File: src/rtl/sales_pkg.sv
// ============================================================================
// sales_pkg: shared constants, FSM encoding and saturating add for sales_avg_multi
// Rev 1.0
// ============================================================================
`default_nettype none

package sales_pkg;

  localparam int DEF_W     = 32;
  localparam int DEF_ACC_W = 64;
  localparam int DEF_CH    = 4;

  localparam logic [1:0] ST_IDLE  = 2'd0;
  localparam logic [1:0] ST_ACCUM = 2'd1;
  localparam logic [1:0] ST_DIV   = 2'd2;
  localparam logic [1:0] ST_DONE  = 2'd3;

  // Widest accumulator the saturating helper supports; callers truncate.
  localparam int SAT_MAX_W = 128;

  function automatic logic [SAT_MAX_W-1:0] sat_add(
    input logic [SAT_MAX_W-1:0] a,
    input logic [SAT_MAX_W-1:0] b,
    input int                   w
  );
    logic [SAT_MAX_W:0] sum;
    logic [SAT_MAX_W:0] lim;
    lim = ({{SAT_MAX_W{1'b0}}, 1'b1} << w) - 1'b1;
    sum = {1'b0, a} + {1'b0, b};
    return (sum > lim) ? lim[SAT_MAX_W-1:0] : sum[SAT_MAX_W-1:0];
  endfunction

endpackage

`default_nettype wire

File: src/rtl/sales_avg_multi_if.sv
// ============================================================================
// sales_avg_multi_if: transaction-in / average-out handshake bundle
// Rev 1.0
// ============================================================================
`default_nettype none

interface sales_avg_multi_if
  import sales_pkg::*;
#(
  parameter int W  = DEF_W,
  parameter int CH = DEF_CH
);
  localparam int CH_W = (CH > 1) ? $clog2(CH) : 1;

  logic            in_valid;
  logic            in_ready;
  logic [CH_W-1:0] in_ch;
  logic            in_clr;
  logic [W-1:0]    in_price;
  logic [W-1:0]    in_num;
  logic            out_valid;
  logic            out_ready;
  logic [CH_W-1:0] out_ch;
  logic [W-1:0]    out_avg;

  modport master (
    output in_valid, in_ch, in_clr, in_price, in_num, out_ready,
    input  in_ready, out_valid, out_ch, out_avg
  );

  modport slave (
    input  in_valid, in_ch, in_clr, in_price, in_num, out_ready,
    output in_ready, out_valid, out_ch, out_avg
  );

endinterface

`default_nettype wire

File: src/rtl/sales_serial_div.sv
// ============================================================================
// sales_serial_div: restoring divider, one quotient bit per cycle, ACC_W cycles
// Rev 1.0
// ============================================================================
`default_nettype none

module sales_serial_div
  import sales_pkg::*;
#(
  parameter int ACC_W = DEF_ACC_W
) (
  input  logic             clk,
  input  logic             rst,
  input  logic             start,
  input  logic [ACC_W-1:0] dividend,
  input  logic [ACC_W-1:0] divisor,
  output logic             busy,
  output logic             done,
  output logic [ACC_W-1:0] quotient,
  output logic [ACC_W-1:0] remainder
);
  localparam int CNT_W = $clog2(ACC_W + 1);

  logic [ACC_W-1:0] rem_q, quo_q, dvs_q;
  logic [CNT_W-1:0] cnt_q;

  logic [ACC_W-1:0] src_rem, src_quo, src_dvs;
  logic [ACC_W:0]   trial, diff;
  logic             ge;
  logic [ACC_W-1:0] nxt_rem, nxt_quo;

  // The start cycle already performs the first step on the incoming operands,
  // so the full ACC_W steps finish ACC_W edges after the start edge.
  always_comb begin
    src_rem = start ? '0 : rem_q;
    src_quo = start ? dividend : quo_q;
    src_dvs = start ? divisor : dvs_q;
    trial   = {src_rem, src_quo[ACC_W-1]};
    diff    = trial - {1'b0, src_dvs};
    ge      = (trial >= {1'b0, src_dvs});
    nxt_rem = ge ? diff[ACC_W-1:0] : trial[ACC_W-1:0];
    nxt_quo = {src_quo[ACC_W-2:0], ge};
  end

  always_ff @(posedge clk or posedge rst) begin
    if (rst) begin
      rem_q <= '0;
      quo_q <= '0;
      dvs_q <= '0;
      cnt_q <= '0;
      busy  <= 1'b0;
      done  <= 1'b0;
    end else begin
      done <= 1'b0;
      if (start) begin
        rem_q <= nxt_rem;
        quo_q <= nxt_quo;
        dvs_q <= divisor;
        cnt_q <= CNT_W'(ACC_W - 1);
        busy  <= 1'b1;
      end else if (busy) begin
        rem_q <= nxt_rem;
        quo_q <= nxt_quo;
        cnt_q <= cnt_q - 1'b1;
        if (cnt_q == CNT_W'(1)) begin
          busy <= 1'b0;
          done <= 1'b1;
        end
      end
    end
  end

  assign quotient  = quo_q;
  assign remainder = rem_q;

endmodule

`default_nettype wire

File: src/rtl/sales_avg_multi.sv
// ============================================================================
// sales_avg_multi: multi-channel running weighted-average price engine
// Optional macro SALES_AVG_SAT_EN: saturating accumulators. Rev 1.0
// ============================================================================
`default_nettype none

module sales_avg_multi
  import sales_pkg::*;
#(
  parameter int W     = DEF_W,
  parameter int ACC_W = DEF_ACC_W,
  parameter int CH    = DEF_CH
) (
  input  logic               clk,
  input  logic               rst,
  sales_avg_multi_if.slave   bus
);
  localparam int CH_W = (CH > 1) ? $clog2(CH) : 1;

  logic [1:0]       state, state_nxt;

  logic [CH_W-1:0]  lat_ch;
  logic             lat_clr;
  logic [W-1:0]     lat_price, lat_num;

  logic [ACC_W-1:0] rev_a [CH];
  logic [ACC_W-1:0] qty_a [CH];

  logic             ch_ok;
  logic [2*W-1:0]   prod;
  logic [ACC_W-1:0] prod_ext, num_ext;
  logic [ACC_W-1:0] base_rev, base_qty;
  logic [ACC_W-1:0] new_rev, new_qty;

  logic             div_start, div_busy, div_done;
  logic [ACC_W-1:0] div_quo, div_rem;
  logic             unused_div;

  // ---------------- FSM: state register ----------------
  always_ff @(posedge clk or posedge rst) begin
    if (rst) state <= ST_IDLE;
    else     state <= state_nxt;
  end

  // ---------------- FSM: next state ----------------
  always_comb begin
    state_nxt = state;
    unique case (state)
      ST_IDLE:  if (bus.in_valid) state_nxt = ST_ACCUM;
      ST_ACCUM: state_nxt = div_start ? ST_DIV : ST_DONE;
      ST_DIV:   if (div_done) state_nxt = ST_DONE;
      ST_DONE:  if (bus.out_ready) state_nxt = ST_IDLE;
      default:  state_nxt = ST_IDLE;
    endcase
  end

  // ---------------- FSM: outputs ----------------
  always_comb begin
    bus.in_ready  = (state == ST_IDLE);
    bus.out_valid = (state == ST_DONE);
    div_start     = (state == ST_ACCUM) && ch_ok && (new_qty != '0);
  end

  always_ff @(posedge clk or posedge rst) begin
    if (rst) begin
      lat_ch    <= '0;
      lat_clr   <= 1'b0;
      lat_price <= '0;
      lat_num   <= '0;
    end else if (state == ST_IDLE && bus.in_valid) begin
      lat_ch    <= bus.in_ch;
      lat_clr   <= bus.in_clr;
      lat_price <= bus.in_price;
      lat_num   <= bus.in_num;
    end
  end

  // Out-of-range channels (non-power-of-2 CH) read as empty and are never written.
  always_comb begin
    ch_ok    = (int'(lat_ch) < CH);
    prod     = {{W{1'b0}}, lat_price} * {{W{1'b0}}, lat_num};
    prod_ext = ACC_W'(prod);
    num_ext  = ACC_W'(lat_num);
    base_rev = (lat_clr || !ch_ok) ? '0 : rev_a[lat_ch];
    base_qty = (lat_clr || !ch_ok) ? '0 : qty_a[lat_ch];
`ifdef SALES_AVG_SAT_EN
    new_rev  = ACC_W'(sat_add(SAT_MAX_W'(base_rev), SAT_MAX_W'(prod_ext), ACC_W));
    new_qty  = ACC_W'(sat_add(SAT_MAX_W'(base_qty), SAT_MAX_W'(num_ext), ACC_W));
`else
    new_rev  = base_rev + prod_ext;
    new_qty  = base_qty + num_ext;
`endif
  end

  for (genvar i = 0; i < CH; i++) begin : g_ch
    always_ff @(posedge clk or posedge rst) begin
      if (rst) begin
        rev_a[i] <= '0;
        qty_a[i] <= '0;
      end else if (state == ST_ACCUM && ch_ok && lat_ch == CH_W'(i)) begin
        rev_a[i] <= new_rev;
        qty_a[i] <= new_qty;
      end
    end
  end

  sales_serial_div #(.ACC_W(ACC_W)) u_div (
    .clk       (clk),
    .rst       (rst),
    .start     (div_start),
    .dividend  (new_rev),
    .divisor   (new_qty),
    .busy      (div_busy),
    .done      (div_done),
    .quotient  (div_quo),
    .remainder (div_rem)
  );

  // Upper quotient bits are zero whenever the accumulators are exact.
  assign unused_div = ^{div_busy, div_rem, div_quo[ACC_W-1:W]};

  always_ff @(posedge clk or posedge rst) begin
    if (rst) begin
      bus.out_ch  <= '0;
      bus.out_avg <= '0;
    end else if (state == ST_ACCUM) begin
      bus.out_ch <= lat_ch;
      if (!div_start) bus.out_avg <= '0;
    end else if (state == ST_DIV && div_done) begin
      bus.out_avg <= div_quo[W-1:0];
    end
  end

endmodule

`default_nettype wire

File: src/flat_wrapper.sv
// flat-port wrapper written by rule: the top's interface ports become plain ports
module sales_avg_multi_flat import sales_pkg::*;
#(
  parameter int W     = DEF_W,
  parameter int ACC_W = DEF_ACC_W,
  parameter int CH    = DEF_CH
)
  (clk, rst, bus_in_valid, bus_in_ch, bus_in_clr, bus_in_price, bus_in_num, bus_out_ready, bus_in_ready, bus_out_valid, bus_out_ch, bus_out_avg);
  sales_avg_multi_if #(.W(W), .CH(CH)) bus_i ();
  input  logic clk;
  input  logic rst;
  input wire logic [$bits(bus_i.in_valid)-1:0] bus_in_valid;
  input wire logic [$bits(bus_i.in_ch)-1:0] bus_in_ch;
  input wire logic [$bits(bus_i.in_clr)-1:0] bus_in_clr;
  input wire logic [$bits(bus_i.in_price)-1:0] bus_in_price;
  input wire logic [$bits(bus_i.in_num)-1:0] bus_in_num;
  input wire logic [$bits(bus_i.out_ready)-1:0] bus_out_ready;
  output wire logic [$bits(bus_i.in_ready)-1:0] bus_in_ready;
  output wire logic [$bits(bus_i.out_valid)-1:0] bus_out_valid;
  output wire logic [$bits(bus_i.out_ch)-1:0] bus_out_ch;
  output wire logic [$bits(bus_i.out_avg)-1:0] bus_out_avg;
  assign bus_i.in_valid = bus_in_valid;
  assign bus_i.in_ch = bus_in_ch;
  assign bus_i.in_clr = bus_in_clr;
  assign bus_i.in_price = bus_in_price;
  assign bus_i.in_num = bus_in_num;
  assign bus_i.out_ready = bus_out_ready;
  assign bus_in_ready = bus_i.in_ready;
  assign bus_out_valid = bus_i.out_valid;
  assign bus_out_ch = bus_i.out_ch;
  assign bus_out_avg = bus_i.out_avg;
  sales_avg_multi #(.W(W), .ACC_W(ACC_W), .CH(CH)) u_core (.clk(clk), .rst(rst), .bus(bus_i));
endmodule
File: config.mk
export PLATFORM = asap7
export DESIGN_NAME = sales_avg_multi_flat
export DESIGN_NICKNAME = d
export VERILOG_FILES = /design/src/rtl/sales_pkg.sv /design/src/rtl/sales_avg_multi_if.sv /design/src/rtl/sales_serial_div.sv /design/src/rtl/sales_avg_multi.sv /design/src/flat_wrapper.sv
export SDC_FILE = /design/constraint.sdc
export NUM_CORES = 2
export LEC_CHECK = 0
export BUFFER_PORTS_ARGS = -buffer_cell BUFx4_ASAP7_75t_R
export CAP_MARGIN = 20
export CORE_ASPECT_RATIO = 1.75
export CORE_MARGIN = 1
export CORE_UTILIZATION = 41
export CORNER = WC
export CTS_BUF_LIST = BUFx8_ASAP7_75t_R
export CTS_CLUSTER_DIAMETER = 50
export DETAILED_ROUTE_END_ITERATION = 8
export SYNTH_ARGS = -nofsm -noshare
export SYNTH_HDL_FRONTEND = slang
export SYNTH_SLANG_ARGS = --single-unit
File: constraint.sdc
# times in ps, capacitances in fF
create_clock -name clk -period 6470 [get_ports clk]
set_input_delay 970.5 -clock clk [delete_from_list [all_inputs] [get_ports clk]]
set_output_delay 970.5 -clock clk [all_outputs]
set_load 0.5 [all_outputs]
-- Word-level counts from Yosys, hierarchy flattened
Cells that the tools add are included.
W data, S select, Z words.
- add/subtract/negate cells: 4
- multipliers: 1
- magnitude comparators: 2
- eq/ne operators: 11
- multiplexer cells: 32
- bitwise logic cells: 1
- reductions and logical operators: 14
- operator list (kind ; count):
    $mux W64 ; 14
    $bmux W64 S2 ; 2
    $mux W32 ; 3
    $ge A65 B64 Y1 ; 1
    $add A64 B32 Y64 ; 1
    $add A64 B64 Y64 ; 1
    $mul A32 B32 Y64 ; 1
    $reduce_bool A64 Y1 ; 1
    $sub A64 B64 Y64 ; 1
    $mux W7 ; 2
    $eq A2 B2 Y1 const B ; 4
    $ne A2 B2 Y1 const B ; 4
    $pmux W2 S4 ; 1
    $eq A7 B1 Y1 const B ; 1
    $logic_and A1 B1 Y1 ; 7
    $mux W1 ; 7
    $sub A7 B1 Y7 const B ; 1
    $mux W2 ; 3
    $eq A2 B1 Y1 const B ; 2
    $logic_not A2 Y1 ; 2
    $reduce_bool A2 Y1 ; 2
    $ge A3 B3 Y1 const B ; 1
    $not A2 Y3 ; 1
    $reduce_and A3 Y1 ; 1
    $reduce_and A2 Y1 ; 1
- register bits: 816
- input bits: 71
- output and inout port bits: 36
- word-level logic and storage cells: 86

-- Depth between registers and ports, before layout
- word-level depth: 13
- mapped depth: 56
- gate-level depth less buffers: 41

-- Cells and area by module
From an unflattened synthesis, not the netlist that was laid out.
- cells, all modules: 10130
- area total of the unflattened synthesis: 1218.130 µm²
- modules (own cells, without submodules) (module ; times used ; cells an instance ; area an instance (µm²) ; sequential area each (µm²)):
    sales_avg_multi ; 1 ; 8372 ; 984.252 ; 233.134
    sales_serial_div ; 1 ; 1758 ; 233.878 ; 76.195

-- Worst setup path after synthesis
Ideal clock, no wire load.
- path type: reg-to-reg
- start: register u_core.lat_ch[0]
- end: register u_core.u_div.rem_q[50], in the netlist u_core.u_div.remainder[50]
- setup time: 34.4 ps
- arrival time: 2531.2 ps
- required time: 6435.6 ps
- path slack: 3904.3 ps
- stages on the path, launching flop included: 56
- buffers on the path: 15
- clock period less this slack: 2565.7 ps
- path through: DFFASRHQNx1 -> BUFx6f -> BUFx12f -> BUFx6f -> BUFx3 -> BUFx2 -> BUFx2 -> BUFx2 -> BUFx2 -> BUFx2 -> BUFx2 -> BUFx2 -> BUFx2 -> BUFx2 -> BUFx2 -> NAND2x1 -> OA211x2 -> OA21x2 -> (+20 left out) -> MAJx2 -> MAJx2 -> OAI22x1 -> AND4x1 -> NOR2x1 -> OAI21x1 -> AO21x1 -> AND4x1 -> AO21x1 -> OA33x2 -> OR3x1 -> AO31x2 -> AOI211x1 -> OAI21x1 -> AND3x1 -> BUFx2 -> AO32x1 -> AO31x2
- word-level cells in the longest chain between the ends: 13
- elaborated cells between the ends (all ways): 22
- classes of those cells: add/sub: 3; order compare: 1; mux: 14; bitwise: 1; reduce/logical: 3
- ends and longest elaborated chain (element ; RTL line ; text):
    start: declaration ; sales_avg_multi.sv:22 ; logic [CH_W-1:0] lat_ch;
    start signal: assignment ; sales_avg_multi.sv:71 ; lat_ch <= bus.in_ch;
    $not A2 Y3 (not written as such) (*) ; sales_avg_multi.sv:84, sales_avg_multi.sv:85 ;
    $bmux W64 S2 ; sales_avg_multi.sv:85 ; base_qty = (lat_clr || !ch_ok) ? '0 : qty_a[lat_ch];
    $mux W64 (not written as such) (2 in a row) ; sales_avg_multi.sv:85 ;
    $mux W64 ; sales_avg_multi.sv:85 ;
    $add A64 B32 Y64 ; sales_avg_multi.sv:91 ; new_qty = base_qty + num_ext;
    $reduce_bool A64 Y1 ; sales_avg_multi.sv:61 ; div_start = (state == ST_ACCUM) && ch_ok && (new_qty != '0);
    $logic_and A1 B1 Y1 ; sales_avg_multi.sv:61 ;
    $mux W64 (on tied branches) ; - ;
    $sub A64 B64 Y64 or $ge A65 B64 Y1 (tied branches) ; sales_serial_div.sv:39, sales_serial_div.sv:40 ;
    $mux W64 ; sales_serial_div.sv:41 ; nxt_rem = ge ? diff[ACC_W-1:0] : trial[ACC_W-1:0];
    $mux W64 ; sales_serial_div.sv:61 ; end else if (busy) begin
    $mux W64 ; sales_serial_div.sv:55 ; if (start) begin
    end signal: assignment ; sales_serial_div.sv:56 ; rem_q <= nxt_rem;
    end signal: assignment ; sales_serial_div.sv:62 ; rem_q <= nxt_rem;
    end: declaration ; sales_serial_div.sv:24 ; logic [ACC_W-1:0] rem_q, quo_q, dvs_q;
Mark *: on every way between the ends. The rest lies on a longest branch, timed or not. The select of a mux whose other input is x is not followed.
A chain may end at the register's enable or synchronous reset.

-- Worst setup path after layout
- start: register u_core.lat_price[20]
- end: register u_core.u_div.rem_q[14], in the netlist u_core.u_div.remainder[14]
- word-level cells in the longest chain between the ends: 7
- elaborated cells between the ends (all ways): 8
- classes of those cells: add/sub: 2; mul: 1; order compare: 1; mux: 4
- ends and longest elaborated chain (element ; RTL line ; text):
    start: declaration ; sales_avg_multi.sv:24 ; logic [W-1:0] lat_price, lat_num;
    start signal: assignment ; sales_avg_multi.sv:73 ; lat_price <= bus.in_price;
    $mul A32 B32 Y64 (*) ; sales_avg_multi.sv:81 ; prod = {{W{1'b0}}, lat_price} * {{W{1'b0}}, lat_num};
    $add A64 B64 Y64 (*) ; sales_avg_multi.sv:90 ; new_rev = base_rev + prod_ext;
    $mux W64 (*) ; sales_serial_div.sv:36 ; src_quo = start ? dividend : quo_q;
    $sub A64 B64 Y64 or $ge A65 B64 Y1 (tied branches) ; sales_serial_div.sv:39, sales_serial_div.sv:40 ;
    $mux W64 (*) ; sales_serial_div.sv:41 ;
    $mux W64 ; sales_serial_div.sv:61 ;
    $mux W64 (*) ; sales_serial_div.sv:55 ;
Marked as above.

==> impl_metrics.ini <==
[synthesis]
synth_top_flop_cell = DFFASRHQNx1
async_flop_share_pct = 100
ys_ff_latch = 816
synthesis.area_sq_mm = 0.00125
synthCells = 10400
yosysSeqAreaShare_pct = 24.8
postSynthAreaPerCell_sq_um = 0.121
yosysUniqueCellTypes = 51
yosysWarnings = 1

[place]
hpwl_microns = 28900
portBuffers = 106
gp_congestion = 0.654
dpl_cell_area_sq_mm = 0.00128
place_ws_ps = 3744

[run]
drv_cap = 0

[global_routing]
grt_max_degree = 75
gr-usage-all-layers_pct = 13.7
overflow = 0
grt_first_pass_wirelength_microns = 54200
grt_pass1_vias = 86900

[sta]
finClkSkew_ps = 17.4
worst_pin_slew_ps = 298
relSlewSlack_pct = 6.83
hold_viol = 0
fin_tns_setup_ps = 0
rsz0062_at_grt = false
fin_ws_ps = 3740
setup_viol = 0
fin_crit_ps = 2730
slew_viol_final = 0
post-route-period-util_pct = 42.2
max_freq_mhz = 366

[setup_path]
path_max_fanout = 31
reg2regPathDepth = 40
endpoint_kind = register
r2r-end = u_core.u_div.remainder[14]$_DFFE_PP0P_
cp.required_ps = 6585
reg2reg_slack_ps = 3740
critPathMaxStageDelay_ps = 174
cp_common_cell = FAx1
critPathSlowestCell = DFFASRHQNx1
crit_type = register to register
arrival_ps = 2845
worstReg2RegStart = u_core.lat_price[20]$_DFFE_PP0P_
start_kind = register

[cts]
postCtsSetupBuffers = 0
htree_levels = 3
clkTransAtPathRegs_ps = 27
cts_hold_buf = 0
cts_sinks = 816
clock_latency_ps = 161
cts_buffers = 100
tritoncts = built
cts-root-buf = BUFx8
ctsResizeCount = 0
clock_path_buffers = 3

[route]
drc_errors = 0
viasPerCell = 7.84
wl_m2_microns = 9720
wirelength_microns = 37800
firstDrtPassIters = 8
route.m3.wl_microns = 22200
route.vias.total = 91400
ant_nets = 0
drtIter0Drc = 2118
m4_length_microns = 2650
wl_per_cell_microns = 3.24

[finish]
fill_cells = 15500
drive_above_1_share_pct = 25.3
final_area_sq_mm = 0.00131
multi_input_area_sq_um = 794
antennaDiodeCount = 0
post-route-util_pct = 43.3
final_cell_mix = 2189 x INVx1, 1222 x NOR2x1, 942 x FAx1
final_common_cell = INVx1
area_growth_pct = 4.99
ff_latch_area_sq_um = 309
layout.nets = 11900

[floorplanning]
die_y_microns = 75.0
die_w_microns = 43.7
num_io_pins = 107
die_area_sq_mm = 0.00328
initial_utilization_pct = 41.3
rows = 269
core_area_sq_mm = 0.00302

[outcome]
outcome = complete, no violations

[min_path]
hp-start = u_core.qty_a[241]$_DFFE_PP0P_
hold_end = u_core.qty_a[241]$_DFFE_PP0P_
hp-class = register to register
holdPathStages = 1
[worst max-delay path: cells and delay by family, from the launching register on]
family / cells / cell delay, ps
and+or+nand+nor: 7 / 498
AOI/OAI and AO/OA: 11 / 514
adders and majority gates: 13 / 906
buffers and inverters: 9 / 532
DFF: 1 / 174
[routing by layer]
layer,vias up,share of wire (%),global-route usage (%)
M7,-,0.074,0.0684
M6,16,0.013,0.00190
M5,24,8.4,7.16
M4,948,7.0,1.55
M3,5728,59,33.9
M2,54300,26,23.0
M1,30500,-,-
[area by class of cell]
cell class	count	area share, %
clock buffers	127	1.70
clock inverters	51	0.326
inverters	2170	7.26
multi-input cells	6711	60.6
flip-flops and latches	816	23.6
well taps	673	1.50
tie cells	816	2.73
repair buffers	291	2.24
[registers in the layout (all words and copies together), names as in the netlist, 32 cells and up]
| signal | count |
|---|---|
| u_core.qty_a | 256 |
| u_core.rev_a | 256 |
| u_core.u_div.dvs_q | 64 |
| u_core.u_div.quotient | 64 |
| u_core.u_div.remainder | 64 |
| u_core.bus.out_avg | 32 |
| u_core.lat_num | 32 |
| u_core.lat_price | 32 |
[cell families (layout without fill, tap and decap cells)]
group	Yosys count	in the layout	synth area share, %
flip-flops	816	816	24.8
other	1	816	0.00351
AND/OR/NAND/NOR	2902	2902	20.8
adder cells (fa/ha/maj)	1068	1068	16.7
AO/OA/AOI/OAI	2192	2192	19.1
XOR/XNOR	549	549	7.06
buffers and inverters	2822	2639	11.5
[synthesized netlist by cell type, types with 10 or more instances]
cell	instances	area, sq um
AO22x1	118	15.5
AO21x1	668	58.4
OA22x2	16	2.33
NAND3x1	15	2.41
AO32x1	16	1.87
XNOR2x2	316	50.7
AOI211x1	16	2.80
BUFx3	27	2.36
OR2x2	196	17.1
AND5x1	24	2.80
AO31x2	10	2.33
FAx1	942	192
BUFx2	613	44.7
AND3x1	116	10.1
OR5x1	30	3.50
AND4x1	32	3.27
OA31x2	22	4.81
INVx1	2168	94.8
AOI22x1	10	1.46
OAI21x1	91	10.6
NOR2x1	1222	107
NOR3x1	15	2.41
MAJx2	126	16.5
AO211x2	22	5.13
OA21x2	681	69.5
OR3x1	164	14.3
OA211x2	393	45.8
AOI21x1	68	7.93
OAI22x1	20	2.92
NAND2x1	721	63.1
OR4x1	65	6.63
AO221x1	26	3.79
XOR2x2	232	37.2
DFFASRHQNx1	816	309
AND2x2	298	26.1
[worst max path at each step]
stage                                                 from                                      to  slack, ps  cells past startpoint
after floorplan                                        rst       u_core.bus.out_avg[0]$_DFFE_PP0P_       1472                      1
after global placement    u_core.lat_price[20]$_DFFE_PP0P_  u_core.u_div.remainder[10]$_DFFE_PP0P_       3806                     40
after detailed placement  u_core.lat_price[20]$_DFFE_PP0P_  u_core.u_div.remainder[13]$_DFFE_PP0P_       3744                     40
after CTS                 u_core.lat_price[20]$_DFFE_PP0P_  u_core.u_div.remainder[15]$_DFFE_PP0P_       3714                     40
after global routing      u_core.lat_price[17]$_DFFE_PP0P_  u_core.u_div.remainder[13]$_DFFE_PP0P_       3613                     40
final                     u_core.lat_price[20]$_DFFE_PP0P_  u_core.u_div.remainder[14]$_DFFE_PP0P_       3740                     40
[stage by stage]
step | cells | hold slack [ps]
finish | 11700 | 86.3
global route | 11700 | 88.4
CTS | 11700 | 87.2
detailed placement | 11500 | 87.2
global placement | 11500 | 85.8
floorplan | 11200 | 81.6
Power is left out: the tool's default activity adds up to more than one toggle a clock period on the data nets, which glitch-free logic cannot reach.
